`config.mk`:
```
export PLATFORM = ihp-sg13g2
export DESIGN_NAME = dcache_access_ctrl_flat
export DESIGN_NICKNAME = d
export VERILOG_FILES = /design/src/rtl/dcache_ctrl_pkg.sv /design/src/rtl/dcache_access_ctrl_if.sv /design/src/rtl/sat_counter.sv /design/src/rtl/dcache_access_ctrl.sv /design/src/flat_wrapper.sv
export SDC_FILE = /design/constraint.sdc
export NUM_CORES = 1
export LEC_CHECK = 0
export BUFFER_PORTS_ARGS = -buffer_cell sg13g2_buf_2
export CELL_PAD_IN_SITES_DETAIL_PLACEMENT = 2
export CELL_PAD_IN_SITES_GLOBAL_PLACEMENT = 2
export CORE_ASPECT_RATIO = 1.1
export CORE_UTILIZATION = 32
export CTS_CLUSTER_DIAMETER = 40
export DETAILED_ROUTE_END_ITERATION = 7
export PLACE_DENSITY = 0.79
export SLEW_MARGIN = 20
export SYNTH_ARGS = -nofsm -noshare
export SYNTH_HDL_FRONTEND = slang
export SYNTH_HIERARCHICAL = 1
export SYNTH_SLANG_ARGS = --single-unit
```
`constraint.sdc`:
```
create_clock -name clk -period 1.69 [get_ports clk]
set_input_delay 0.338 -clock clk [delete_from_list [all_inputs] [get_ports clk]]
set_output_delay 0.338 -clock clk [all_outputs]
set_load 0.01 [all_outputs]
```
`src/rtl/dcache_ctrl_pkg.sv`:
```
// Shared types, encodings and helpers for the data-cache access controller.
package dcache_ctrl_pkg;

    localparam int unsigned ADDR_W = 32;
    localparam int unsigned DATA_W = 32;

    // Access size encoding, shared by loads, stores and the cache port
    localparam logic SIZE_HALF = 1'b0;
    localparam logic SIZE_BYTE = 1'b1;

    // Which requester won the most recent arbitration
    localparam logic GRANT_LOAD  = 1'b0;
    localparam logic GRANT_STORE = 1'b1;

    typedef enum logic [2:0] {
        S_IDLE,
        S_LOOKUP,
        S_CHECK,
        S_MEM_REQ,
        S_MEM_WAIT,
        S_FILL,
        S_RESP,
        S_ST_WRITE
    } state_e;

    // Latched load request held for the whole access
    typedef struct packed {
        logic [ADDR_W-1:0] addr;
        logic              size;
    } ld_req_t;

    // Zero-extend the addressed byte or halfword of a 32-bit word
    function automatic logic [DATA_W-1:0] mask_data(input logic [DATA_W-1:0] d,
                                                    input logic              size);
        logic [DATA_W-1:0] r;
        if (size == SIZE_BYTE) begin
            r = {24'h0, d[7:0]};
        end else begin
            r = {16'h0, d[15:0]};
        end
        return r;
    endfunction

endpackage

```
`src/rtl/dcache_access_ctrl_if.sv`:
```
// Requester, cache-port and memory-port signals of the access controller.
interface dcache_access_ctrl_if #(
    parameter int unsigned TAG_W = 6
) ();
    import dcache_ctrl_pkg::*;

    // load issue port
    logic              ld_valid;
    logic              ld_ready;
    logic [ADDR_W-1:0] ld_addr;
    logic              ld_size;
    logic [TAG_W-1:0]  ld_tag;

    // store retire port
    logic              st_valid;
    logic              st_ready;
    logic [ADDR_W-1:0] st_addr;
    logic [DATA_W-1:0] st_data;
    logic              st_size;

    // load response
    logic              resp_valid;
    logic [DATA_W-1:0] resp_data;
    logic [TAG_W-1:0]  resp_tag;
    logic              resp_err;

    // data cache port
    logic              cache_rd;
    logic              cache_wr;
    logic [ADDR_W-1:0] cache_addr;
    logic [DATA_W-1:0] cache_wdata;
    logic              cache_size;
    logic [DATA_W-1:0] cache_rdata;
    logic              cache_miss;

    // main memory port
    logic              mem_req;
    logic [ADDR_W-1:0] mem_addr;
    logic              mem_valid;
    logic [DATA_W-1:0] mem_rdata;

    // controller side
    modport slave (
        input  ld_valid, ld_addr, ld_size, ld_tag,
        input  st_valid, st_addr, st_data, st_size,
        input  cache_rdata, cache_miss,
        input  mem_valid, mem_rdata,
        output ld_ready, st_ready,
        output resp_valid, resp_data, resp_tag, resp_err,
        output cache_rd, cache_wr, cache_addr, cache_wdata, cache_size,
        output mem_req, mem_addr
    );

    // requester / cache / memory side
    modport master (
        output ld_valid, ld_addr, ld_size, ld_tag,
        output st_valid, st_addr, st_data, st_size,
        output cache_rdata, cache_miss,
        output mem_valid, mem_rdata,
        input  ld_ready, st_ready,
        input  resp_valid, resp_data, resp_tag, resp_err,
        input  cache_rd, cache_wr, cache_addr, cache_wdata, cache_size,
        input  mem_req, mem_addr
    );

endinterface

```
`src/rtl/sat_counter.sv`:
```
// Event counter that sticks at all-ones instead of wrapping.
module sat_counter #(
    parameter int unsigned W = 16
) (
    input  logic         clk,
    input  logic         rstn,
    input  logic         inc,
    output logic [W-1:0] cnt
);

    // increment on each event until saturated
    always_ff @(posedge clk or negedge rstn) begin
        if (!rstn) begin
            cnt <= '0;
        end else if (inc && (cnt != {W{1'b1}})) begin
            cnt <= cnt + W'(1);
        end
    end

endmodule

```
`src/rtl/dcache_access_ctrl.sv`:
```
// Arbitrates load/store requesters onto the single data-cache port,
// services load misses from main memory and returns tagged load results.
module dcache_access_ctrl
    import dcache_ctrl_pkg::*;
#(
    parameter int unsigned TAG_W   = 6,
    parameter int unsigned TIMEOUT = 64,
    parameter int unsigned CNT_W   = 16
) (
    input  logic                 clk,
    input  logic                 rstn,
    dcache_access_ctrl_if.slave  bus,
    output logic [CNT_W-1:0]     hit_cnt,
    output logic [CNT_W-1:0]     miss_cnt
);

    localparam int unsigned TMR_W = $clog2(TIMEOUT + 1);

    state_e           state;
    logic             last_grant;
    ld_req_t          ld_req;
    logic [TAG_W-1:0] ld_tag;
    logic [TMR_W-1:0] timer;

    logic ld_ready_c;
    logic st_ready_c;
    logic ld_fire_c;
    logic st_fire_c;
    logic hit_inc_c;
    logic miss_inc_c;

    // round-robin arbitration between the two requesters, only while idle
    always_comb begin
        ld_ready_c = (state == S_IDLE) && (!bus.st_valid || (last_grant == GRANT_STORE));
        st_ready_c = (state == S_IDLE) && (!bus.ld_valid || (last_grant == GRANT_LOAD));
        ld_fire_c  = bus.ld_valid && ld_ready_c;
        st_fire_c  = bus.st_valid && st_ready_c;
        hit_inc_c  = (state == S_CHECK) && !bus.cache_miss;
        miss_inc_c = (state == S_CHECK) && bus.cache_miss;
    end

    assign bus.ld_ready = ld_ready_c;
    assign bus.st_ready = st_ready_c;

    // access sequencer; outputs are loaded on entry to the state that owns them
    always_ff @(posedge clk or negedge rstn) begin
        if (!rstn) begin
            state           <= S_IDLE;
            last_grant      <= GRANT_STORE;
            ld_req          <= '0;
            ld_tag          <= '0;
            timer           <= '0;
            bus.resp_valid  <= 1'b0;
            bus.resp_data   <= '0;
            bus.resp_tag    <= '0;
            bus.resp_err    <= 1'b0;
            bus.cache_rd    <= 1'b0;
            bus.cache_wr    <= 1'b0;
            bus.cache_addr  <= '0;
            bus.cache_wdata <= '0;
            bus.cache_size  <= 1'b0;
            bus.mem_req     <= 1'b0;
            bus.mem_addr    <= '0;
        end else begin
            bus.cache_rd   <= 1'b0;
            bus.cache_wr   <= 1'b0;
            bus.mem_req    <= 1'b0;
            bus.resp_valid <= 1'b0;

            case (state)
                S_IDLE: begin
                    if (ld_fire_c) begin
                        ld_req.addr    <= bus.ld_addr;
                        ld_req.size    <= bus.ld_size;
                        ld_tag         <= bus.ld_tag;
                        last_grant     <= GRANT_LOAD;
                        bus.cache_rd   <= 1'b1;
                        bus.cache_addr <= bus.ld_addr;
                        bus.cache_size <= bus.ld_size;
                        state          <= S_LOOKUP;
                    end else if (st_fire_c) begin
                        last_grant      <= GRANT_STORE;
                        bus.cache_wr    <= 1'b1;
                        bus.cache_addr  <= bus.st_addr;
                        bus.cache_wdata <= bus.st_data;
                        bus.cache_size  <= bus.st_size;
                        state           <= S_ST_WRITE;
                    end
                end

                S_LOOKUP: begin
                    state <= S_CHECK;
                end

                S_CHECK: begin
                    if (bus.cache_miss) begin
                        bus.mem_req  <= 1'b1;
                        bus.mem_addr <= ld_req.addr;
                        state        <= S_MEM_REQ;
                    end else begin
                        bus.resp_valid <= 1'b1;
                        bus.resp_data  <= mask_data(bus.cache_rdata, ld_req.size);
                        bus.resp_tag   <= ld_tag;
                        bus.resp_err   <= 1'b0;
                        state          <= S_RESP;
                    end
                end

                S_MEM_REQ: begin
                    timer <= TMR_W'(1);
                    state <= S_MEM_WAIT;
                end

                // memory data beats the timeout when both land in the same cycle
                S_MEM_WAIT: begin
                    if (bus.mem_valid) begin
                        bus.cache_wr    <= 1'b1;
                        bus.cache_addr  <= ld_req.addr;
                        bus.cache_wdata <= mask_data(bus.mem_rdata, ld_req.size);
                        bus.cache_size  <= ld_req.size;
                        timer           <= '0;
                        state           <= S_FILL;
                    end else if (timer == TMR_W'(TIMEOUT)) begin
                        bus.resp_valid <= 1'b1;
                        bus.resp_data  <= '0;
                        bus.resp_tag   <= ld_tag;
                        bus.resp_err   <= 1'b1;
                        timer          <= '0;
                        state          <= S_RESP;
                    end else begin
                        timer <= timer + TMR_W'(1);
                    end
                end

                // fill data is already masked in cache_wdata
                S_FILL: begin
                    bus.resp_valid <= 1'b1;
                    bus.resp_data  <= bus.cache_wdata;
                    bus.resp_tag   <= ld_tag;
                    bus.resp_err   <= 1'b0;
                    state          <= S_RESP;
                end

                S_RESP: begin
                    state <= S_IDLE;
                end

                S_ST_WRITE: begin
                    state <= S_IDLE;
                end

                default: begin
                    state <= S_IDLE;
                end
            endcase
        end
    end

    sat_counter #(.W(CNT_W)) u_hit_cnt (
        .clk  (clk),
        .rstn (rstn),
        .inc  (hit_inc_c),
        .cnt  (hit_cnt)
    );

    sat_counter #(.W(CNT_W)) u_miss_cnt (
        .clk  (clk),
        .rstn (rstn),
        .inc  (miss_inc_c),
        .cnt  (miss_cnt)
    );

endmodule

```
`src/flat_wrapper.sv`:
```
// flat-port wrapper written by rule: the top's interface ports become plain ports
module dcache_access_ctrl_flat import dcache_ctrl_pkg::*;
#(
    parameter int unsigned TAG_W   = 6,
    parameter int unsigned TIMEOUT = 64,
    parameter int unsigned CNT_W   = 16
)
  (clk, rstn, hit_cnt, miss_cnt, bus_ld_valid, bus_ld_addr, bus_ld_size, bus_ld_tag, bus_st_valid, bus_st_addr, bus_st_data, bus_st_size, bus_cache_rdata, bus_cache_miss, bus_mem_valid, bus_mem_rdata, bus_ld_ready, bus_st_ready, bus_resp_valid, bus_resp_data, bus_resp_tag, bus_resp_err, bus_cache_rd, bus_cache_wr, bus_cache_addr, bus_cache_wdata, bus_cache_size, bus_mem_req, bus_mem_addr);
  dcache_access_ctrl_if #(.TAG_W(TAG_W)) bus_i ();
  input  logic clk;
  input  logic rstn;
  output logic [CNT_W-1:0] hit_cnt;
  output logic [CNT_W-1:0] miss_cnt;
  input wire logic [$bits(bus_i.ld_valid)-1:0] bus_ld_valid;
  input wire logic [$bits(bus_i.ld_addr)-1:0] bus_ld_addr;
  input wire logic [$bits(bus_i.ld_size)-1:0] bus_ld_size;
  input wire logic [$bits(bus_i.ld_tag)-1:0] bus_ld_tag;
  input wire logic [$bits(bus_i.st_valid)-1:0] bus_st_valid;
  input wire logic [$bits(bus_i.st_addr)-1:0] bus_st_addr;
  input wire logic [$bits(bus_i.st_data)-1:0] bus_st_data;
  input wire logic [$bits(bus_i.st_size)-1:0] bus_st_size;
  input wire logic [$bits(bus_i.cache_rdata)-1:0] bus_cache_rdata;
  input wire logic [$bits(bus_i.cache_miss)-1:0] bus_cache_miss;
  input wire logic [$bits(bus_i.mem_valid)-1:0] bus_mem_valid;
  input wire logic [$bits(bus_i.mem_rdata)-1:0] bus_mem_rdata;
  output wire logic [$bits(bus_i.ld_ready)-1:0] bus_ld_ready;
  output wire logic [$bits(bus_i.st_ready)-1:0] bus_st_ready;
  output wire logic [$bits(bus_i.resp_valid)-1:0] bus_resp_valid;
  output wire logic [$bits(bus_i.resp_data)-1:0] bus_resp_data;
  output wire logic [$bits(bus_i.resp_tag)-1:0] bus_resp_tag;
  output wire logic [$bits(bus_i.resp_err)-1:0] bus_resp_err;
  output wire logic [$bits(bus_i.cache_rd)-1:0] bus_cache_rd;
  output wire logic [$bits(bus_i.cache_wr)-1:0] bus_cache_wr;
  output wire logic [$bits(bus_i.cache_addr)-1:0] bus_cache_addr;
  output wire logic [$bits(bus_i.cache_wdata)-1:0] bus_cache_wdata;
  output wire logic [$bits(bus_i.cache_size)-1:0] bus_cache_size;
  output wire logic [$bits(bus_i.mem_req)-1:0] bus_mem_req;
  output wire logic [$bits(bus_i.mem_addr)-1:0] bus_mem_addr;
  assign bus_i.ld_valid = bus_ld_valid;
  assign bus_i.ld_addr = bus_ld_addr;
  assign bus_i.ld_size = bus_ld_size;
  assign bus_i.ld_tag = bus_ld_tag;
  assign bus_i.st_valid = bus_st_valid;
  assign bus_i.st_addr = bus_st_addr;
  assign bus_i.st_data = bus_st_data;
  assign bus_i.st_size = bus_st_size;
  assign bus_i.cache_rdata = bus_cache_rdata;
  assign bus_i.cache_miss = bus_cache_miss;
  assign bus_i.mem_valid = bus_mem_valid;
  assign bus_i.mem_rdata = bus_mem_rdata;
  assign bus_ld_ready = bus_i.ld_ready;
  assign bus_st_ready = bus_i.st_ready;
  assign bus_resp_valid = bus_i.resp_valid;
  assign bus_resp_data = bus_i.resp_data;
  assign bus_resp_tag = bus_i.resp_tag;
  assign bus_resp_err = bus_i.resp_err;
  assign bus_cache_rd = bus_i.cache_rd;
  assign bus_cache_wr = bus_i.cache_wr;
  assign bus_cache_addr = bus_i.cache_addr;
  assign bus_cache_wdata = bus_i.cache_wdata;
  assign bus_cache_size = bus_i.cache_size;
  assign bus_mem_req = bus_i.mem_req;
  assign bus_mem_addr = bus_i.mem_addr;
  dcache_access_ctrl #(.TAG_W(TAG_W), .TIMEOUT(TIMEOUT), .CNT_W(CNT_W)) u_core (.clk(clk), .rstn(rstn), .bus(bus_i), .hit_cnt(hit_cnt), .miss_cnt(miss_cnt));
endmodule
```
`ihp-sg13g2_excerpts/config.mk`:
```
# Excerpt of ihp-sg13g2/config.mk
# The design's config.mk overrides what is set with ?=.
export DONT_USE_CELLS += \
sg13g2_lgcp_1 \
sg13g2_sighold \
sg13g2_slgcp_1 \
sg13g2_dfrbp_2
export IO_PLACER_V ?= Metal2
export IO_PLACER_H ?= Metal3
export MIN_ROUTING_LAYER    ?= Metal2
export MAX_ROUTING_LAYER    ?= Metal5
```
`ihp-sg13g2_excerpts/tech.lef`:
```
# Excerpt of ihp-sg13g2/lef/sg13g2_tech.lef
LAYER Metal1
  TYPE ROUTING ;
  DIRECTION HORIZONTAL ;
  PITCH 0.42 ;
  WIDTH 0.16 ;
END Metal1
LAYER Metal2
  TYPE ROUTING ;
  DIRECTION VERTICAL ;
  PITCH 0.48 ;
  WIDTH 0.20 ;
END Metal2
LAYER Metal3
  TYPE ROUTING ;
  DIRECTION HORIZONTAL ;
  PITCH 0.42 ;
  WIDTH 0.20 ;
END Metal3
LAYER Metal4
  TYPE ROUTING ;
  DIRECTION VERTICAL ;
  PITCH 0.48 ;
  WIDTH 0.20 ;
END Metal4
LAYER Metal5
  TYPE ROUTING ;
  DIRECTION HORIZONTAL ;
  PITCH 0.42 ;
  WIDTH 0.20 ;
END Metal5
# Excerpt of ihp-sg13g2/lef/sg13g2_stdcell.lef
SITE CoreSite
  CLASS CORE ;
  SIZE 0.48 BY 3.78 ;
END CoreSite
```
`ihp-sg13g2_excerpts/setRC.tcl`:
```
# Excerpt of ihp-sg13g2/setRC.tcl
# Resistance in kohm and capacitance in pF, per um of wire. Final timing uses extracted values instead.
set_layer_rc -layer Metal2 -resistance 2.53519E-03 -capacitance 1.69121E-04
set_layer_rc -layer Metal3 -resistance 1.54329E-03 -capacitance 1.82832E-04
set_layer_rc -layer Metal4 -resistance 6.31424E-04 -capacitance 1.66454E-04
set_layer_rc -layer Metal5 -resistance 6.84051E-04 -capacitance 8.57431E-05
set_wire_rc -signal -resistance 2.07259E-03 -capacitance 1.73072E-04
set_wire_rc -clock -resistance 2.48603E-03 -capacitance 1.44812E-04
```
`ihp-sg13g2_excerpts/cells.lib`:
```
/* An excerpt, not the whole library; the values are those that the flow read. It holds, for a
   selection of cell families, the type with the most instances after synthesis of the first run. It
   also covers part of the worst setup path after synthesis of the first run. Some of that path's
   arcs have their delay table, in full. Where several tables fit an arc's edges, the slowest sets
   its delay; tables that set no delay on this path are left out. Further tables are examples, with
   their first few index points only. Everything else is left out. */
/* ihp-sg13g2/lib/sg13g2_stdcell_typ_1p20V_25C.lib */
library (sg13g2_stdcell_typ_1p20V_25C) {
  delay_model : table_lookup;
  capacitive_load_unit (1,pf);
  leakage_power_unit : "1pW";
  time_unit : "1ns";
  voltage_unit : "1V";
  input_threshold_pct_fall : 50;
  input_threshold_pct_rise : 50;
  nom_temperature : 25;
  nom_voltage : 1.2;
  output_threshold_pct_fall : 50;
  output_threshold_pct_rise : 50;
  slew_lower_threshold_pct_fall : 20;
  slew_lower_threshold_pct_rise : 20;
  slew_upper_threshold_pct_fall : 80;
  slew_upper_threshold_pct_rise : 80;
  operating_conditions (sg13g2_stdcell_typ_1p20V_25C) {
    process : 1;
    temperature : 25;
    voltage : 1.2;
  }
  lu_table_template (TIMING_DELAY_7x7ds1) {
    variable_1 : input_net_transition;
    variable_2 : total_output_net_capacitance;
  }
  power_lut_template (passive_POWER_7x1ds1) {
    variable_1 : input_transition_time;
  }
  cell (sg13g2_buf_2) {
    area : 9.072;
    pin (X) {
      direction : "output";
      function : "A";
      timing () {
        related_pin : "A";
        timing_sense : positive_unate;
        timing_type : combinational;
        cell_fall (TIMING_DELAY_7x7ds1) {
          index_1 ("0.0186, 0.0966, 0.174, 0.3294, 0.6408, 1.263, 2.5074");
          index_2 ("0.001, 0.0468, 0.078, 0.1296, 0.216, 0.36, 0.6");
          values ( \
            "0.0610477, 0.122568, 0.157706, 0.215185, 0.311077, 0.470558, 0.736255", \
            "0.0973287, 0.160149, 0.195372, 0.252816, 0.348678, 0.508213, 0.773823", \
            "0.121182, 0.185907, 0.221283, 0.278717, 0.374545, 0.533945, 0.799671", \
            "0.154834, 0.224317, 0.259635, 0.317004, 0.4127, 0.572011, 0.837483", \
            "0.200369, 0.278554, 0.314848, 0.371552, 0.466412, 0.625818, 0.890958", \
            "0.25536, 0.348347, 0.386094, 0.442896, 0.537948, 0.696205, 0.961124", \
            "0.323575, 0.436744, 0.478766, 0.539276, 0.635419, 0.794093, 1.05872" \
          );
        }
      }
    }
    pin (A) {
      direction : "input";
      capacitance : 0.00261926;
    }
  }
  cell (sg13g2_dfrbpq_1) {
    area : 48.9888;
    cell_leakage_power : 510.516;
    pin (Q) {
      direction : "output";
      function : "IQ";
    }
    pin (CLK) {
      direction : "input";
      capacitance : 0.00276968;
      internal_power () {
        rise_power (passive_POWER_7x1ds1) {
          index_1 ("0.0186, 0.0966");
          values ( \
            "0.0110468, 0.0106605" \
          );
        }
      }
    }
    pin (D) {
      direction : "input";
      capacitance : 0.00141962;
    }
    pin (RESET_B) {
      direction : "input";
      capacitance : 0.00508666;
    }
    ff (IQ,IQN) {
      clear : "RESET_B'";
      clocked_on : "CLK";
      next_state : "D";
    }
  }
  cell (sg13g2_mux2_1) {
    area : 18.144;
    cell_leakage_power : 246.339;
    pin (X) {
      direction : "output";
      function : "(!S*A0)+(S*A1)";
      timing () {
        related_pin : "S";
        timing_sense : negative_unate;
        timing_type : combinational;
        when : "(A0 * !A1)";
        cell_fall (TIMING_DELAY_7x7ds1) {
          index_1 ("0.0186, 0.0966, 0.174, 0.3294, 0.6408, 1.263, 2.5074");
          index_2 ("0.001, 0.0234, 0.039, 0.0648, 0.108, 0.18, 0.3");
          values ( \
            "0.138607, 0.204684, 0.240811, 0.299048, 0.395457, 0.555442, 0.821987", \
            "0.171992, 0.237997, 0.274246, 0.332492, 0.428918, 0.58914, 0.855724", \
            "0.193266, 0.259153, 0.295551, 0.353757, 0.450214, 0.610351, 0.876965", \
            "0.223782, 0.289763, 0.326061, 0.384371, 0.480781, 0.640974, 0.90745", \
            "0.268417, 0.334422, 0.370815, 0.429111, 0.525507, 0.685743, 0.952196", \
            "0.330238, 0.396961, 0.433315, 0.491585, 0.588106, 0.748273, 1.01484", \
            "0.412935, 0.481315, 0.517845, 0.576458, 0.672935, 0.833431, 1.0999" \
          );
        }
      }
    }
    pin (A0) {
      direction : "input";
      capacitance : 0.00278055;
    }
    pin (A1) {
      direction : "input";
      capacitance : 0.00288461;
    }
    pin (S) {
      direction : "input";
      capacitance : 0.00505031;
    }
  }
  cell (sg13g2_nand2_1) {
    area : 7.2576;
    cell_leakage_power : 81.2456;
    pin (Y) {
      direction : "output";
      function : "!(A*B)";
    }
    pin (A) {
      direction : "input";
      capacitance : 0.00288593;
    }
    pin (B) {
      direction : "input";
      capacitance : 0.00297812;
    }
  }
  cell (sg13g2_nor2_1) {
    area : 7.2576;
    cell_leakage_power : 82.9235;
    pin (Y) {
      direction : "output";
      function : "!(A+B)";
      timing () {
        related_pin : "B";
        timing_sense : negative_unate;
        timing_type : combinational;
        cell_rise (TIMING_DELAY_7x7ds1) {
          index_1 ("0.0186, 0.0966, 0.174, 0.3294, 0.6408, 1.263, 2.5074");
          index_2 ("0.001, 0.0234, 0.039, 0.0648, 0.108, 0.18, 0.3");
          values ( \
            "0.0354437, 0.167884, 0.257977, 0.406183, 0.654438, 1.06774, 1.75696", \
            "0.0583183, 0.203188, 0.293381, 0.442158, 0.690831, 1.10461, 1.79402", \
            "0.0706742, 0.236449, 0.327929, 0.476635, 0.725244, 1.14, 1.82824", \
            "0.0875366, 0.294866, 0.395804, 0.54924, 0.798443, 1.21217, 1.90141", \
            "0.110238, 0.382659, 0.507416, 0.682432, 0.944948, 1.36212, 2.05097", \
            "0.139966, 0.503209, 0.664244, 0.885028, 1.19355, 1.64636, 2.34522", \
            "0.178398, 0.659607, 0.878351, 1.16965, 1.5666, 2.11326, 2.89652" \
          );
        }
      }
    }
    pin (A) {
      direction : "input";
      capacitance : 0.00304068;
    }
    pin (B) {
      direction : "input";
      capacitance : 0.00291906;
    }
  }
  cell (sg13g2_o21ai_1) {
    area : 9.072;
    cell_leakage_power : 126.64;
    pin (Y) {
      direction : "output";
      function : "!((A1+A2)*B1)";
    }
    pin (A1) {
      direction : "input";
      capacitance : 0.00337155;
    }
    pin (A2) {
      direction : "input";
      capacitance : 0.0033406;
    }
    pin (B1) {
      direction : "input";
      capacitance : 0.00320963;
    }
  }
}
```
### The excerpt's cells in the synthesized netlist of the first run

Cells by type
* dfrbpq_1: number 222, total area 10875.5 µm²
* mux2_1: number 122, total area 2213.6 µm²
* o21ai_1: number 94, total area 852.8 µm²
* nand2_1: number 72, total area 522.5 µm²
* nor2_1: number 50, total area 362.9 µm²
* buf_2: number 15, total area 136.1 µm²
* other types (31): number 337, total area 3920.7 µm²
* all cells: number 912, total area 18884.1 µm²

### Slew, load and delay along the worst setup path after synthesis of the first run

No wires, ideal clock.

* kind: input-to-reg
* arrival at the input port: 0.3380 ns

Arc by arc
* nor2b_1: timing arc B_N -> Y, edge in and out rise -> rise, input slew 0.0000 ns, fanout 2, load 0.0066 pF, cell delay 0.0968 ns, output arrival 0.4348 ns
* nand2_1: timing arc B -> Y, edge in and out rise -> fall, input slew 0.0744 ns, fanout 1, load 0.0022 pF, cell delay 0.0583 ns, output arrival 0.4932 ns
* buf_1: timing arc A -> X, edge in and out fall -> fall, input slew 0.0419 ns, fanout 6, load 0.0227 pF, cell delay 0.1165 ns, output arrival 0.6096 ns
* buf_2: timing arc A -> X, edge in and out fall -> fall, input slew 0.0781 ns, fanout 10, load 0.0478 pF, cell delay 0.1524 ns, output arrival 0.7620 ns
* inv_1: timing arc A -> Y, edge in and out fall -> rise, input slew 0.0840 ns, fanout 4, load 0.0096 pF, cell delay 0.0687 ns, output arrival 0.8307 ns
* and4_2: timing arc D -> X, edge in and out rise -> rise, input slew 0.0580 ns, fanout 6, load 0.0168 pF, cell delay 0.2166 ns, output arrival 1.0473 ns
* nand4_1: timing arc B -> Y, edge in and out rise -> fall, input slew 0.0693 ns, fanout 3, load 0.0079 pF, cell delay 0.1443 ns, output arrival 1.1916 ns
* nor2_1: timing arc B -> Y, edge in and out fall -> rise, input slew 0.1313 ns, fanout 2, load 0.0080 pF, cell delay 0.1117 ns, output arrival 1.3033 ns
* mux2_1: timing arc S -> X, edge in and out rise -> fall, input slew 0.1008 ns, fanout 1, load 0.0014 pF, cell delay 0.1744 ns, output arrival 1.4777 ns

* arrival time: 1.4777 ns
* required time: 1.5679 ns
* setup slack: 0.0902 ns

==> flow_summary.html, run 1 <==
<table>
<tr><th>Metric</th><th>Value</th></tr>
<tr><th colspan="2">Placement</th></tr>
<tr><td>Placement Cell Area</td><td>roughly 0.022 mm2</td></tr>
<tr><td>Half-perimeter wire length after placement</td><td>41000 um</td></tr>
<tr><td>Placed cell count</td><td>~1300</td></tr>
<tr><td>Post-Place Worst Slack</td><td>slightly below 0.03 ns</td></tr>
<tr><td>Global placer's final weighted congestion</td><td>~0.55</td></tr>
<tr><td>Port buffer count</td><td>around 320</td></tr>
<tr><th colspan="2">Floorplanning</th></tr>
<tr><td>Row Count</td><td>67</td></tr>
<tr><td>Tap cell instance count</td><td>0</td></tr>
<tr><td>Chip width</td><td>approximately 270 um</td></tr>
<tr><td>Initial cell density of the core</td><td>between 30% and 40%</td></tr>
<tr><td>I/O pin count</td><td>348</td></tr>
<tr><td>Floorplan die area</td><td>between 0.07 and 0.08 mm2</td></tr>
<tr><td>Std-Cell Core Area</td><td>between 0.05 and 0.06 mm2</td></tr>
<tr><td>DIE HEIGHT</td><td>just under 300 um</td></tr>
<tr><th colspan="2">Timing</th></tr>
<tr><td>Sum Neg Setup Slack</td><td>0 ns</td></tr>
<tr><td>Final count of negative-setup-slack endpoints</td><td>0</td></tr>
<tr><td>Tightest slew margin relative to the limit</td><td>82.7%</td></tr>
<tr><td>Maximum operating frequency</td><td>roughly 650 MHz</td></tr>
<tr><td>Worst slew pin tran</td><td>0.435 ns</td></tr>
<tr><td>Least setup slack across all paths after layout</td><td>0.162 ns</td></tr>
<tr><td>Final clock period utilization by the worst path</td><td>90.4%</td></tr>
<tr><td>Number of max-fanout violations in the final report</td><td>0</td></tr>
<tr><td>Max-slew violation count</td><td>0</td></tr>
<tr><td>Setup repair after global routing missed its margin</td><td>false</td></tr>
<tr><td>Endpoints failing hold</td><td>0</td></tr>
<tr><td>Final critical-path required period</td><td>1.53 ns</td></tr>
<tr><td>Worst-case clock skew</td><td>~0.0073 ns</td></tr>
<tr><th colspan="2">Finish</th></tr>
<tr><td>Synthesis-to-layout area growth</td><td>32.0%</td></tr>
<tr><td>Final #Nets</td><td>between 1500 and 2000</td></tr>
<tr><td>Proportion of layout cells with a drive suffix above 1</td><td>approximately 31%</td></tr>
<tr><td>Total non-filler cell area in the finished layout</td><td>between 0.02 and 0.025 mm2</td></tr>
<tr><td>Final antenna diode count</td><td>0</td></tr>
<tr><td>Non-filler instance count after layout</td><td>around 1400</td></tr>
<tr><th colspan="2">Setup path</th></tr>
<tr><td>Sort of element at the end of the critical path</td><td>flip-flop</td></tr>
<tr><td>WP data required</td><td>~1.9 ns</td></tr>
<tr><td>Category of the critical setup timing path</td><td>flip-flop to flip-flop</td></tr>
<tr><td>Arrival time at the worst endpoint</td><td>1.70 ns</td></tr>
<tr><td>Crit Path Max Fanout</td><td>8</td></tr>
<tr><td>Critical Path Start Type</td><td>flip-flop</td></tr>
<tr><th colspan="2">Power</th></tr>
<tr><td>Power spent charging and discharging nets</td><td>about 0.0063 W</td></tr>
<tr><td>Internal power component</td><td>~0.018 W</td></tr>
<tr><td>Flop pwr share</td><td>around 45%</td></tr>
<tr><td>Proportion of power drawn by the clock network</td><td>between 30% and 40%</td></tr>
<tr><td>Combinational share of power</td><td>between 20% and 30%</td></tr>
<tr><td>P per Cell Area</td><td>993 mW/mm2</td></tr>
<tr><td>Peak VDD IR</td><td>between 15000 and 20000 uV</td></tr>
<tr><td>P_leak</td><td>~2300 nW</td></tr>
<tr><td>PnR Total Power</td><td>around 0.025 W</td></tr>
<tr><td>Switching share of power</td><td>between 20 and 30%</td></tr>
<tr><th colspan="2">Routing</th></tr>
<tr><td>Number of design rule violations left after detail routing</td><td>0</td></tr>
<tr><td>Wire length after detailed routing</td><td>about 52000 um</td></tr>
<tr><td>Routed length per instance</td><td>roughly 38 um</td></tr>
<tr><td>Pre-antenna DRT Iters</td><td>5</td></tr>
<tr><td>Starting DRT DRC Count</td><td>~440</td></tr>
<tr><td>Residual antenna-violating net count after detailed routing</td><td>0</td></tr>
<tr><td>Total via count after detailed routing</td><td>8598</td></tr>
<tr><td>Number of vias per cell</td><td>approximately 6.2</td></tr>
<tr><th colspan="2">GRT</th></tr>
<tr><td>Largest net degree at the start of global routing</td><td>9</td></tr>
<tr><td>Overall routing resource usage</td><td>just under 9%</td></tr>
<tr><td>Remaining Overflow, GRT</td><td>0</td></tr>
<tr><td>Number of global-route vias before repair</td><td>between 9000 and 10000</td></tr>
<tr><td>Wire length of the first global-routing pass</td><td>around 77000 um</td></tr>
<tr><td>Initial antenna violation count</td><td>0</td></tr>
<tr><th colspan="2">Clock tree</th></tr>
<tr><td>Number of hold buffers added after cts</td><td>0</td></tr>
<tr><td>Clock root buffer</td><td>sg13g2_buf_8</td></tr>
<tr><td>CTS Buffer Depth</td><td>3</td></tr>
<tr><td>Worst-Skew Late Latency</td><td>between 0.3 and 0.4 ns</td></tr>
<tr><td>Setup Fix Bufs, Post-CTS</td><td>0</td></tr>
<tr><td>Clock tree from TritonCTS</td><td>built</td></tr>
<tr><td>Depth of the CTS H-tree</td><td>3</td></tr>
<tr><td>Number of buffers created by CTS</td><td>54</td></tr>
<tr><td>Clock Pin Slew Worst Setup and Hold Paths</td><td>0.02 ns</td></tr>
<tr><td>Clock sink count</td><td>approximately 220</td></tr>
<tr><th colspan="2">Synthesis</th></tr>
<tr><td>Synthesized instance count</td><td>912</td></tr>
<tr><td>Synthesized cell area</td><td>between 0.015 and 0.02 mm2</td></tr>
<tr><td>Average footprint of a synthesized cell</td><td>20.7 um2</td></tr>
<tr><td>Sequential share of the synthesized area</td><td>57.6%</td></tr>
<tr><td>Warnings from Yosys</td><td>6</td></tr>
<tr><td>Distinct cell type count after synthesis</td><td>37</td></tr>
<tr><td>FF+latch count, synth</td><td>between 200 and 250</td></tr>
<tr><td>Syn Nets</td><td>1086</td></tr>
<tr><th colspan="2">Run</th></tr>
<tr><td># Max-Cap Violations</td><td>0</td></tr>
<tr><th colspan="2">Min path</th></tr>
<tr><td>Worst hold path type</td><td>primary input to flip-flop</td></tr>
<tr><th colspan="2">Status</th></tr>
<tr><td>Status</td><td>finished clean</td></tr>
</table>
[kinds of logic (layout without fill, tap and decap cells)]
| kind of cell | Yosys count | count (layout) | synth area share (%) |
|---|---|---|---|
| multiplexers | 122 | 122 | 11.7 |
| AND/OR/NAND/NOR | 265 | 265 | 13.3 |
| flip-flops | 222 | 222 | 57.6 |
| buffers and inverters | 109 | 588 | 6.21 |
| XOR/XNOR | 8 | 8 | 0.615 |
| AO/OA/AOI/OAI | 186 | 186 | 10.6 |
[worst paths after layout]
| path | start | to | slack [ns] | depth (start not counted) |
|---|---|---|---|---|
| setup / recovery | u_core/state[2]$_DFFE_PN0P_ | u_core/bus.cache_addr[11]$_DFFE_PN0P_ | 0.16 | 7 |
| hold / removal | bus_st_data[28] | u_core/bus.cache_wdata[28]$_DFFE_PN0P_ | 0.18 | 3 |
| setup reg to reg | u_core/state[2]$_DFFE_PN0P_ | u_core/bus.cache_addr[11]$_DFFE_PN0P_ | 0.16 | 7 |
| hold reg to reg | u_core/bus.cache_addr[12]$_DFFE_PN0P_ | u_core/bus.cache_addr[12]$_DFFE_PN0P_ | 0.28 | 2 |
| max in group asynchronous | rstn | u_core/ld_req[15]$_DFFE_PN0P_ | 0.82 | 4 |
| min in group asynchronous | rstn | u_core/bus.cache_wdata[8]$_DFFE_PN0P_ | 0.44 | 3 |
[layout by cell type (no fill, tap or decap), types with 8 or more instances in the layout]
cell type	instances
sg13g2_nand4_1	11
sg13g2_and4_1	8
sg13g2_mux2_1	122
sg13g2_inv_1	40
sg13g2_buf_8	22
sg13g2_nor2b_1	16
sg13g2_dfrbpq_1	222
sg13g2_buf_1	128
sg13g2_and3_1	37
sg13g2_a21oi_1	24
sg13g2_nand2_1	72
sg13g2_nand2b_1	12
sg13g2_a21o_1	20
sg13g2_buf_2	332
sg13g2_and2_1	12
sg13g2_buf_16	53
sg13g2_nor2_1	50
sg13g2_o21ai_1	94
sg13g2_a221oi_1	42
sg13g2_nand3_1	18
[metal layers]
metal   GRT usage (%)  routed length [um]  vias to the layer above
Metal2           22.4               28900                     4141
Metal3           13.3               22800                       97
Metal1              -                   -                     4360
Metal4              0                 558                        0
Metal5              0                   0                        -
[power groups by stage]
stage / sequential [W] / combinational (W) / clock (W)
2_1_floorplan: 0.0112 / 0.00347 / 0
3_3_place_gp: 0.0112 / 0.00587 / 0
3_5_place_dp: 0.0113 / 0.00607 / 0
4_1_cts: 0.0113 / 0.00613 / 0.00759
5_1_grt: 0.0114 / 0.00663 / 0.00782
6_report: 0.0112 / 0.00604 / 0.00751
[registers in the layout, indices dropped and copies added (netlist names)]
name                    flops
u_core/bus.mem_req          1
u_core/bus.resp_valid       1
u_core/last_grant           1
u_core/bus.resp_data       32
u_core/bus.cache_size       1
u_core/u_miss_cnt/cnt      16
u_core/timer                7
u_core/bus.cache_addr      32
u_core/bus.resp_err         1
u_core/ld_req              33
u_core/u_hit_cnt/cnt       16
u_core/state                3
u_core/bus.resp_tag         6
u_core/ld_tag               6
u_core/bus.cache_wdata     32
u_core/bus.cache_wr         1
u_core/bus.mem_addr        32
u_core/bus.cache_rd         1
[timing repair]
action                                 4_1_cts  5_1_grt
endpoints found under the hold margin        0        0
resized for setup                            0        1
setup endpoints to repair                    0        2
[worst max-delay path, cell delays in order (launching register included)]
cell	delay, ns
sg13g2_dfrbpq_1	0.23
sg13g2_buf_1	0.15
sg13g2_nor3_2	0.12
sg13g2_buf_2	0.18
sg13g2_buf_1	0.20
sg13g2_buf_1	0.23
sg13g2_a221oi_1	0.14
sg13g2_o21ai_1	0.14
[metrics by stage]
stage	utilization, %	hold slack [ns]
6_report	42.5	0.183
5_1_grt	42.5	0.143
4_1_cts	42.5	0.148
3_5_place_dp	37.5	0.275
3_3_place_gp	37.5	0.272
2_1_floorplan	-	0.287
[synthesized netlist by cell type, drive strengths merged]
library cell / count / area, um2
dfrbpq: 222 / 10900
mux2: 122 / 2210
o21ai: 94 / 853
buf: 73 / 973
nand2: 73 / 533
nor2: 50 / 363
a221oi: 42 / 610
and3: 37 / 470
inv: 36 / 200
a21oi: 24 / 218
a21o: 21 / 269
nand3: 18 / 163
nor2b: 18 / 167
and2: 14 / 131
and4: 12 / 181
nand2b: 12 / 109
nand4: 11 / 120
xor2: 7 / 102
nor3: 6 / 76.2
a22oi: 5 / 54.2
nand3b: 4 / 50.8
or2: 3 / 27.2
or4: 3 / 43.5
nor4: 2 / 43.5
or3: 2 / 25.4
xnor2: 1 / 14.5
[cell type report]
| cell class | count | area [um2] |
|---|---|---|
| clock buffers | 72 | 2850 |
| clock inverters | 15 | 123 |
| repair buffers | 465 | 4040 |
| fillers | 3693 | 33700 |
| inverters | 36 | 200 |
| multi-input cells | 581 | 6840 |
| flip-flops and latches | 222 | 10900 |
(Power assumes the default switching activity.)
==> run 2, diff against run 1 <==
--- a/config.mk
+++ b/config.mk
@@ -12,7 +12,7 @@
 export CORE_UTILIZATION = 32
 export CTS_CLUSTER_DIAMETER = 40
 export DETAILED_ROUTE_END_ITERATION = 7
-export PLACE_DENSITY = 0.79
+export PLACE_DENSITY = 0.9
 export SLEW_MARGIN = 20
 export SYNTH_ARGS = -nofsm -noshare
 export SYNTH_HDL_FRONTEND = slang
==> run 2 against run 1 <==
Against the previous run: sequential power barely moved; largest cell class unchanged; core utilization barely moved; largest power group unchanged; global-route usage rose by 0.33 points; worst hold slack got worse by 0.0068 ns; die area did not move.
==> flow_summary.html, run 2 (same netlist as run 1, synthesis figures left out) <==
<table>
<tr><th>Metric</th><th>Value</th></tr>
<tr><th colspan="2">Timing</th></tr>
<tr><td>Number of max-fanout violations in the final report</td><td>0 (unchanged)</td></tr>
<tr><td>Setup repair after global routing missed its margin</td><td>false</td></tr>
<tr><td>Final critical-path required period</td><td>1.59 ns (+0.0597 ns)</td></tr>
<tr><td>Least setup slack across all paths after layout</td><td>0.103 ns (-0.0597 ns)</td></tr>
<tr><td>Final count of negative-setup-slack endpoints</td><td>0 (unchanged)</td></tr>
<tr><td>Endpoints failing hold</td><td>0 (unchanged)</td></tr>
<tr><td>Max-slew violation count</td><td>0 (unchanged)</td></tr>
<tr><td>Sum Neg Setup Slack</td><td>0 ns (unchanged)</td></tr>
<tr><td>Maximum operating frequency</td><td>630 MHz (-3.8%)</td></tr>
<tr><td>Tightest slew margin relative to the limit</td><td>84.6% (+2.0 points)</td></tr>
<tr><td>Worst slew pin tran</td><td>0.386 ns (-0.0494 ns)</td></tr>
<tr><td>Worst-case clock skew</td><td>0.0117 ns (+0.00440 ns)</td></tr>
<tr><td>Final clock period utilization by the worst path</td><td>93.9% (+3.5 points)</td></tr>
<tr><th colspan="2">Clock tree</th></tr>
<tr><td>Clock tree from TritonCTS</td><td>built</td></tr>
<tr><td>CTS Buffer Depth</td><td>3 (unchanged)</td></tr>
<tr><td>Clock root buffer</td><td>sg13g2_buf_8</td></tr>
<tr><td>Clock sink count</td><td>222 (unchanged)</td></tr>
<tr><td>Depth of the CTS H-tree</td><td>3 (unchanged)</td></tr>
<tr><td>Worst-Skew Late Latency</td><td>0.32 ns (about the same)</td></tr>
<tr><td>Number of buffers created by CTS</td><td>54 (unchanged)</td></tr>
<tr><td>Clock Pin Slew Worst Setup and Hold Paths</td><td>0.03 ns (about the same)</td></tr>
<tr><th colspan="2">Floorplanning</th></tr>
<tr><td>Row Count</td><td>67 (unchanged)</td></tr>
<tr><td>DIE HEIGHT</td><td>290 um (unchanged)</td></tr>
<tr><td>I/O pin count</td><td>348 (unchanged)</td></tr>
<tr><td>Initial cell density of the core</td><td>32.2% (unchanged)</td></tr>
<tr><td>Std-Cell Core Area</td><td>0.0586 mm2 (unchanged)</td></tr>
<tr><td>Floorplan die area</td><td>0.0773 mm2 (unchanged)</td></tr>
<tr><td>Tap cell instance count</td><td>0 (unchanged)</td></tr>
<tr><td>Chip width</td><td>267 um (unchanged)</td></tr>
<tr><th colspan="2">Power</th></tr>
<tr><td>P per Cell Area</td><td>993 mW/mm2 (about the same)</td></tr>
<tr><td>Peak VDD IR</td><td>18200 uV (-4.3%)</td></tr>
<tr><td>P_leak</td><td>2280 nW (+0.27%)</td></tr>
<tr><th colspan="2">Setup path</th></tr>
<tr><td>Crit Path Max Fanout</td><td>8 (unchanged)</td></tr>
<tr><td>Sort of element at the end of the critical path</td><td>flip-flop</td></tr>
<tr><td>Category of the critical setup timing path</td><td>flip-flop to flip-flop</td></tr>
<tr><td>Arrival time at the worst endpoint</td><td>1.76 ns (+0.06 ns)</td></tr>
<tr><td>Maximum single-stage delay on the critical path</td><td>0.26 ns (+0.03 ns)</td></tr>
<tr><td>Critical Path Start Type</td><td>flip-flop</td></tr>
<tr><td>Kind of cell adding the most delay to the critical path</td><td>buffers and inverters</td></tr>
<tr><td>Critical path cell sequence</td><td>buf_1 -&gt; nor3_1 -&gt; nor4_2 -&gt; buf_2 -&gt; buf_1 -&gt; o21ai_1 -&gt; o21ai_1</td></tr>
<tr><td>Slowest stage cell, crit path</td><td>sg13g2_dfrbpq_1</td></tr>
<tr><td>Buffering stage count on the worst path with inverters included</td><td>3 (-1)</td></tr>
<tr><td>WP data required</td><td>1.86 ns (about the same)</td></tr>
<tr><th colspan="2">Routing</th></tr>
<tr><td>Starting DRT DRC Count</td><td>555 (+25%)</td></tr>
<tr><td>Wire length after detailed routing</td><td>54100 um (+3.6%)</td></tr>
<tr><td>Number of vias per cell</td><td>6.29 (+1.7%)</td></tr>
<tr><td>Residual antenna-violating net count after detailed routing</td><td>0 (unchanged)</td></tr>
<tr><td>Number of design rule violations left after detail routing</td><td>0 (unchanged)</td></tr>
<tr><td>Pre-antenna DRT Iters</td><td>4 (-1)</td></tr>
<tr><td>Routed length per instance</td><td>38.7 um (+3.1%)</td></tr>
<tr><td>Total via count after detailed routing</td><td>8789 (+2.2%)</td></tr>
<tr><th colspan="2">Finish</th></tr>
<tr><td>Proportion of layout cells with a drive suffix above 1</td><td>32.4% (+1.1 points)</td></tr>
<tr><td>Most common library cell in the layout ignoring fill and taps</td><td>sg13g2_buf_2</td></tr>
<tr><td>Non-filler instance count after layout</td><td>1398 (+0.50%)</td></tr>
<tr><td>Final #Nets</td><td>1536 (+0.13%)</td></tr>
<tr><td>Fill cell instance count of the final layout</td><td>3680 (-0.35%)</td></tr>
<tr><td>Multi-input combinational cell area</td><td>0.00684 mm2 (unchanged)</td></tr>
<tr><td>Most frequent cells in the layout</td><td>sg13g2_buf_2, sg13g2_dfrbpq_1, sg13g2_mux2_1, sg13g2_buf_1, sg13g2_o21ai_1</td></tr>
<tr><td>Max FFs per register</td><td>33 (unchanged)</td></tr>
<tr><td>Largest Register</td><td>u_core/ld_req</td></tr>
<tr><td>Finished Core Util</td><td>42.6% (about the same)</td></tr>
<tr><td>Synthesis-to-layout area growth</td><td>32.0% (about the same)</td></tr>
<tr><td>Total non-filler cell area in the finished layout</td><td>0.0249 mm2 (about the same)</td></tr>
<tr><td>Sequential cell area</td><td>0.0109 mm2 (unchanged)</td></tr>
<tr><td>Final antenna diode count</td><td>0 (unchanged)</td></tr>
<tr><th colspan="2">Placement</th></tr>
<tr><td>Placed cell count</td><td>1305 (+0.077%)</td></tr>
<tr><td>Post-Place Worst Slack</td><td>0.0787 ns (+0.0494 ns)</td></tr>
<tr><td>Port buffer count</td><td>315 (unchanged)</td></tr>
<tr><td>Global placer's final weighted congestion</td><td>0.560 (+1.7%)</td></tr>
<tr><td>Placement Cell Area</td><td>0.0220 mm2 (+0.25%)</td></tr>
<tr><td>Half-perimeter wire length after placement</td><td>41800 um (+2.1%)</td></tr>
<tr><th colspan="2">Status</th></tr>
<tr><td>Status</td><td>finished clean</td></tr>
<tr><th colspan="2">GRT</th></tr>
<tr><td>Largest net degree at the start of global routing</td><td>9 (unchanged)</td></tr>
<tr><td>Overall routing resource usage</td><td>9.01% (+0.33 points)</td></tr>
<tr><td>Wire length of the first global-routing pass</td><td>79800 um (+3.8%)</td></tr>
<tr><td>Number of global-route vias before repair</td><td>9570 (+2.0%)</td></tr>
<tr><td>Remaining Overflow, GRT</td><td>0 (unchanged)</td></tr>
<tr><td>Initial antenna violation count</td><td>0 (unchanged)</td></tr>
<tr><th colspan="2">Run</th></tr>
<tr><td># Max-Cap Violations</td><td>0 (unchanged)</td></tr>
<tr><th colspan="2">Min path</th></tr>
<tr><td>Worst hold path type</td><td>primary input to flip-flop</td></tr>
</table>
-- run 2: cell types whose count changed in the layout (fill, tap and decap cells not counted), sizes merged --
cell / before / now
buf: 537 / 535
inv: 51 / 60
-- run 2: worst paths after layout --
kind	to	startpoint	slack, ns	depth (start not counted)
worst max-delay path	u_core/bus.cache_addr[22]$_DFFE_PN0P_	u_core/state[2]$_DFFE_PN0P_	0.10	7
worst min-delay path	u_core/bus.cache_wdata[25]$_DFFE_PN0P_	bus_st_data[25]	0.18	3
worst max register to register	u_core/bus.cache_addr[22]$_DFFE_PN0P_	u_core/state[2]$_DFFE_PN0P_	0.10	7
worst min register to register	u_core/bus.cache_addr[14]$_DFFE_PN0P_	u_core/bus.cache_addr[14]$_DFFE_PN0P_	0.28	2
max in group asynchronous	u_core/u_hit_cnt/cnt[7]$_DFFE_PN0P_	rstn	0.86	4
min in group asynchronous	u_core/bus.cache_wdata[3]$_DFFE_PN0P_	rstn	0.42	2
-- run 2: per-stage QoR --
step / total power (W) / hold WS, ns
2_1_floorplan: 0.0147 / 0.287
3_3_place_gp: 0.0171 / 0.273
3_5_place_dp: 0.0174 / 0.281
4_1_cts: 0.0249 / 0.145
5_1_grt: 0.0258 / 0.137
6_report: 0.0248 / 0.176
-- run 2: where the power goes --
part / internal, W / switching (W)
clock network: 0.00517 / 0.00213
logic: 0.00287 / 0.00333
registers: 0.0102 / 0.00106
total: 0.0182 / 0.00652
-- run 2: layout make-up --
type,instances,area share [%]
inverter,36,0.800
clock inverter,24,0.779
clock buffer,68,10.9
multi-input combinational,581,27.4
timing repair buffer,467,16.5
sequential,222,43.6
-- run 2: tightest hold or removal path, cell delays in order --
cell            delay (ns)
sg13g2_buf_2          0.06
sg13g2_nand2_1        0.03
sg13g2_o21ai_1        0.04
-- run 2: layer usage --
metal,up-vias,wire length [um],track usage (%)
Metal5,-,0,0
Metal4,0,898,0.106
Metal3,150,21600,12.7
Metal2,4275,31600,24.6
Metal1,4364,-,-
-- run 2: repair_timing --
| item | in CTS | in global routing |
|---|---|---|
| endpoints found under the setup margin | 0 | 6 |
| hold buffers | 0 | 0 |
| setup buffers | 0 | 1 |
| resized for setup | 0 | 2 |
==> run 3, diff against run 2 <==
--- a/config.mk
+++ b/config.mk
@@ -12,9 +12,9 @@
 export CORE_UTILIZATION = 32
 export CTS_CLUSTER_DIAMETER = 40
 export DETAILED_ROUTE_END_ITERATION = 7
-export PLACE_DENSITY = 0.9
+export PLACE_DENSITY = 0.91
+export RECOVER_POWER = 50
 export SLEW_MARGIN = 20
 export SYNTH_ARGS = -nofsm -noshare
 export SYNTH_HDL_FRONTEND = slang
-export SYNTH_HIERARCHICAL = 1
 export SYNTH_SLANG_ARGS = --single-unit
==> run 3 against run 2 <==
Against the previous run: final area is 2.2% higher; fmax is 2.2% higher; area after synthesis is 1.6% higher; routed wire length is 1.4% higher; critical path depth is 1 lower; non-clock buffer count is 6 higher; power is 3.8% higher; global-route usage hardly changed; core utilization is 0.68 points higher; critical path type is now flip-flop to primary output; largest cell class unchanged.
==> flow_summary.html, run 3 <==
<table>
<tr><th>Metric</th><th>Value</th></tr>
<tr><th colspan="2">Routing</th></tr>
<tr><td>Routed length per instance</td><td>37.7 um (-2.7%)</td></tr>
<tr><td>Wire length after detailed routing</td><td>54900 um (+1.4%)</td></tr>
<tr><td>Pre-antenna DRT Iters</td><td>5 (+1)</td></tr>
<tr><td>Starting DRT DRC Count</td><td>530 (-4.5%)</td></tr>
<tr><td>Residual antenna-violating net count after detailed routing</td><td>0 (unchanged)</td></tr>
<tr><td>Number of design rule violations left after detail routing</td><td>0 (unchanged)</td></tr>
<tr><td>Total via count after detailed routing</td><td>9063 (+3.1%)</td></tr>
<tr><td>Number of vias per cell</td><td>6.22 (-1.1%)</td></tr>
<tr><th colspan="2">Power</th></tr>
<tr><td>P per Cell Area</td><td>1010 mW/mm2 (+1.6%)</td></tr>
<tr><td>PnR Total Power</td><td>0.0257 W (+3.8%)</td></tr>
<tr><td>P_leak</td><td>2260 nW (-0.90%)</td></tr>
<tr><td>Peak VDD IR</td><td>14300 uV (-22%)</td></tr>
<tr><th colspan="2">GRT</th></tr>
<tr><td>Wire length of the first global-routing pass</td><td>81400 um (+2.0%)</td></tr>
<tr><td>Initial antenna violation count</td><td>0 (unchanged)</td></tr>
<tr><td>Overall routing resource usage</td><td>9.03% (+0.019 points)</td></tr>
<tr><td>Largest net degree at the start of global routing</td><td>9 (unchanged)</td></tr>
<tr><td>Number of global-route vias before repair</td><td>10100 (+5.1%)</td></tr>
<tr><td>Remaining Overflow, GRT</td><td>0 (unchanged)</td></tr>
<tr><th colspan="2">Timing</th></tr>
<tr><td>Number of max-fanout violations in the final report</td><td>0 (unchanged)</td></tr>
<tr><td>Tightest slew margin relative to the limit</td><td>85.0% (+0.43 points)</td></tr>
<tr><td>Final critical-path required period</td><td>1.55 ns (-0.0347 ns)</td></tr>
<tr><td>Final clock period utilization by the worst path</td><td>91.9% (-2.1 points)</td></tr>
<tr><td>Worst slew pin tran</td><td>0.375 ns (-0.0107 ns)</td></tr>
<tr><td>Max-slew violation count</td><td>0 (unchanged)</td></tr>
<tr><td>Endpoints failing hold</td><td>0 (unchanged)</td></tr>
<tr><td>Smallest hold slack</td><td>0.175 ns (-0.00121 ns)</td></tr>
<tr><td>Setup repair after global routing missed its margin</td><td>false</td></tr>
<tr><td>Maximum operating frequency</td><td>644 MHz (+2.2%)</td></tr>
<tr><td>Final count of negative-setup-slack endpoints</td><td>0 (unchanged)</td></tr>
<tr><td>Sum Neg Setup Slack</td><td>0 ns (unchanged)</td></tr>
<tr><td>Worst-case clock skew</td><td>0.0105 ns (-0.00117 ns)</td></tr>
<tr><th colspan="2">Status</th></tr>
<tr><td>Status</td><td>finished clean</td></tr>
<tr><th colspan="2">Setup path</th></tr>
<tr><td>Sort of element at the end of the critical path</td><td>primary output</td></tr>
<tr><td>Number of cell instances on the worst register-to-register path</td><td>6 (-1)</td></tr>
<tr><td>Category of the critical setup timing path</td><td>flip-flop to primary output</td></tr>
<tr><td>Worst reg2reg setup slack</td><td>0.20 ns (+0.10 ns)</td></tr>
<tr><td>Crit Path Max Fanout</td><td>8 (unchanged)</td></tr>
<tr><td>Critical Path Start Type</td><td>flip-flop</td></tr>
<tr><td>WP data required</td><td>1.35 ns (-0.51 ns)</td></tr>
<tr><td>Arrival time at the worst endpoint</td><td>1.21 ns (-0.55 ns)</td></tr>
<tr><th colspan="2">Synthesis</th></tr>
<tr><td>Most numerous cell types in the synthesized netlist</td><td>sg13g2_dfrbpq_1, sg13g2_o21ai_1, sg13g2_mux2_1</td></tr>
<tr><td>Primary FF master, synth</td><td>sg13g2_dfrbpq_1</td></tr>
<tr><td>Syn Nets</td><td>1140 (+5.0%)</td></tr>
<tr><td>Synthesized instance count</td><td>966 (+5.9%)</td></tr>
<tr><td>FF+latch count, synth</td><td>222 (unchanged)</td></tr>
<tr><td>Largest cells by area after synthesis</td><td>sg13g2_dfrbpq_1, sg13g2_mux2_1, sg13g2_o21ai_1</td></tr>
<tr><td>Area leader, netlist</td><td>sg13g2_dfrbpq_1</td></tr>
<tr><td>Count leader, synth</td><td>sg13g2_dfrbpq_1</td></tr>
<tr><td>Distinct cell type count after synthesis</td><td>37 (unchanged)</td></tr>
<tr><td>Portion of synthesized cell area occupied by the leading cell type</td><td>56.7% (-0.89 points)</td></tr>
<tr><td>Sequential share of the synthesized area</td><td>56.7% (-0.89 points)</td></tr>
<tr><td>Synthesized cell area</td><td>0.0192 mm2 (+1.6%)</td></tr>
<tr><td>Warnings from Yosys</td><td>1 (-5)</td></tr>
<tr><td>Average footprint of a synthesized cell</td><td>19.9 um2 (-4.1%)</td></tr>
<tr><th colspan="2">Finish</th></tr>
<tr><td>Max FFs per register</td><td>33 (unchanged)</td></tr>
<tr><td>Synthesis-to-layout area growth</td><td>32.9%</td></tr>
<tr><td>Most common library cell in the layout ignoring fill and taps</td><td>sg13g2_buf_2</td></tr>
<tr><td>Non-filler instance count after layout</td><td>1457 (+4.2%)</td></tr>
<tr><td>Proportion of layout cells with a drive suffix above 1</td><td>24.7% (-7.7 points)</td></tr>
<tr><td>Fill cell instance count of the final layout</td><td>3748 (+1.8%)</td></tr>
<tr><td>Multi-input combinational cell area</td><td>0.00696 mm2 (+1.8%)</td></tr>
<tr><td>Final antenna diode count</td><td>0 (unchanged)</td></tr>
<tr><td>Largest Register</td><td>u_core.ld_req</td></tr>
<tr><td>Final #Nets</td><td>1587 (+3.3%)</td></tr>
<tr><td>Sequential cell area</td><td>0.0109 mm2 (about the same)</td></tr>
<tr><td>Most frequent cells in the layout</td><td>sg13g2_buf_2, sg13g2_buf_1, sg13g2_dfrbpq_1, sg13g2_o21ai_1, sg13g2_mux2_1</td></tr>
<tr><th colspan="2">Clock tree</th></tr>
<tr><td>Number of buffers created by CTS</td><td>58 (+7.4%)</td></tr>
<tr><td>Clock Pin Slew Worst Setup and Hold Paths</td><td>0.02 ns (about the same)</td></tr>
<tr><td>CTS Buffer Depth</td><td>3 (unchanged)</td></tr>
<tr><td>Clock sink count</td><td>222 (unchanged)</td></tr>
<tr><td>Depth of the CTS H-tree</td><td>3 (unchanged)</td></tr>
<tr><td>Worst-Skew Late Latency</td><td>0.33 ns (about the same)</td></tr>
<tr><td>Clock tree from TritonCTS</td><td>built</td></tr>
<tr><td>Clock root buffer</td><td>sg13g2_buf_8</td></tr>
<tr><td>Number of hold buffers added after cts</td><td>0 (unchanged)</td></tr>
<tr><th colspan="2">Floorplanning</th></tr>
<tr><td>I/O pin count</td><td>348 (unchanged)</td></tr>
<tr><td>Initial cell density of the core</td><td>32.5% (+0.31 points)</td></tr>
<tr><td>Chip width</td><td>268 um (+0.68%)</td></tr>
<tr><td>Floorplan die area</td><td>0.0783 mm2 (+1.4%)</td></tr>
<tr><td>Row Count</td><td>67 (unchanged)</td></tr>
<tr><td>Std-Cell Core Area</td><td>0.0590 mm2 (+0.62%)</td></tr>
<tr><td>DIE HEIGHT</td><td>292 um (+0.69%)</td></tr>
<tr><td>Tap cell instance count</td><td>0 (unchanged)</td></tr>
<tr><th colspan="2">Placement</th></tr>
<tr><td>Global placer's final weighted congestion</td><td>0.591 (+5.5%)</td></tr>
<tr><td>Port buffer count</td><td>315 (unchanged)</td></tr>
<tr><td>Half-perimeter wire length after placement</td><td>43000 um (+2.9%)</td></tr>
<tr><td>Placed cell count</td><td>1348 (+3.3%)</td></tr>
<tr><th colspan="2">Run</th></tr>
<tr><td># Max-Cap Violations</td><td>0 (unchanged)</td></tr>
<tr><th colspan="2">Min path</th></tr>
<tr><td>Worst hold path type</td><td>primary input to flip-flop</td></tr>
<tr><td>Hold Path Stages</td><td>3 (unchanged)</td></tr>
</table>
[run 3: cell count changes in the layout (fill, tap and decap cells not counted), sizes merged, moves of 14 or more]
cell   before  now
buf       535  552
inv        60   74
o21ai      94  127
nor4        2   16
and4       12   29
and3       37   13
mux2      122   99
[run 3: worst paths after layout]
path                                                       start                                endpoint
setup / recovery                     u_core.state[2]$_DFFE_PN0P_                            bus_ld_ready
min in group asynchronous                                   rstn      u_core.bus.resp_tag[2]$_DFFE_PN0P_
hold reg to reg            u_core.bus.cache_addr[20]$_DFFE_PN0P_   u_core.bus.cache_addr[20]$_DFFE_PN0P_
setup reg to reg                     u_core.state[0]$_DFFE_PN0P_    u_core.u_hit_cnt.cnt[14]$_DFFE_PN0P_
hold / removal                                   bus_st_data[16]  u_core.bus.cache_wdata[16]$_DFFE_PN0P_
max in group asynchronous                                   rstn    u_core.u_miss_cnt.cnt[5]$_DFFE_PN0P_
[run 3: area by class of cell]
cell class / count / share of cell area [%]
multi-input combinational: 609 / 27.3
sequential: 222 / 42.7
inverter: 49 / 1.05
timing repair buffer: 473 / 15.5
clock buffer: 79 / 12.8
clock inverter: 25 / 0.733
[run 3: critical path: stages, from the launching register on]
cell and delay, ns:
sg13g2_dfrbpq_2 0.20, sg13g2_buf_4 0.11, sg13g2_nor3_2 0.15, sg13g2_buf_8 0.12, sg13g2_buf_2 0.11, sg13g2_and2_1 0.10
sg13g2_buf_2 0.08
[run 3: metal layers]
layer	GRT usage (%)	up-vias	routed length (um)
Metal2	23.3	4376	30400
Metal5	0	-	0
Metal3	13.7	124	23600
Metal4	0.116	0	940
Metal1	-	4563	-
[run 3: report_power, final]
| part | switching [W] | internal (W) | total, W |
|---|---|---|---|
| clock | 0.00228 | 0.00618 | 0.00846 |
| combinational | 0.00342 | 0.00268 | 0.00610 |
| sequential | 0.00103 | 0.0101 | 0.0111 |
[run 3: stage by stage]
| step | setup slack (ns) | area, um2 | util [%] |
|---|---|---|---|
| finish | 0.138 | 25500 | 43.2 |
| global route | 0.00468 | 25500 | 43.2 |
| CTS | 0.00836 | 25600 | 43.5 |
| detailed placement | 0.103 | 22200 | 37.6 |
| global placement | 0.133 | 22200 | 37.6 |
| floorplan | 0.438 | 19200 | - |
[run 3: kinds of logic after synthesis]
| group | after synthesis | synth area share [%] |
|---|---|---|
| compound gates | 212 | 11.6 |
| xor+xnor | 13 | 0.984 |
| buf+inv | 135 | 7.02 |
| flops | 222 | 56.7 |
| mux | 99 | 9.36 |
| simple gates | 285 | 14.4 |
[run 3: what timing repair did]
item,4_1_cts,5_1_grt
endpoints found under the hold margin,0,0
resized for setup,3,3
pin swaps,0,2
setup buffers,0,5
endpoints found under the setup margin,1,3
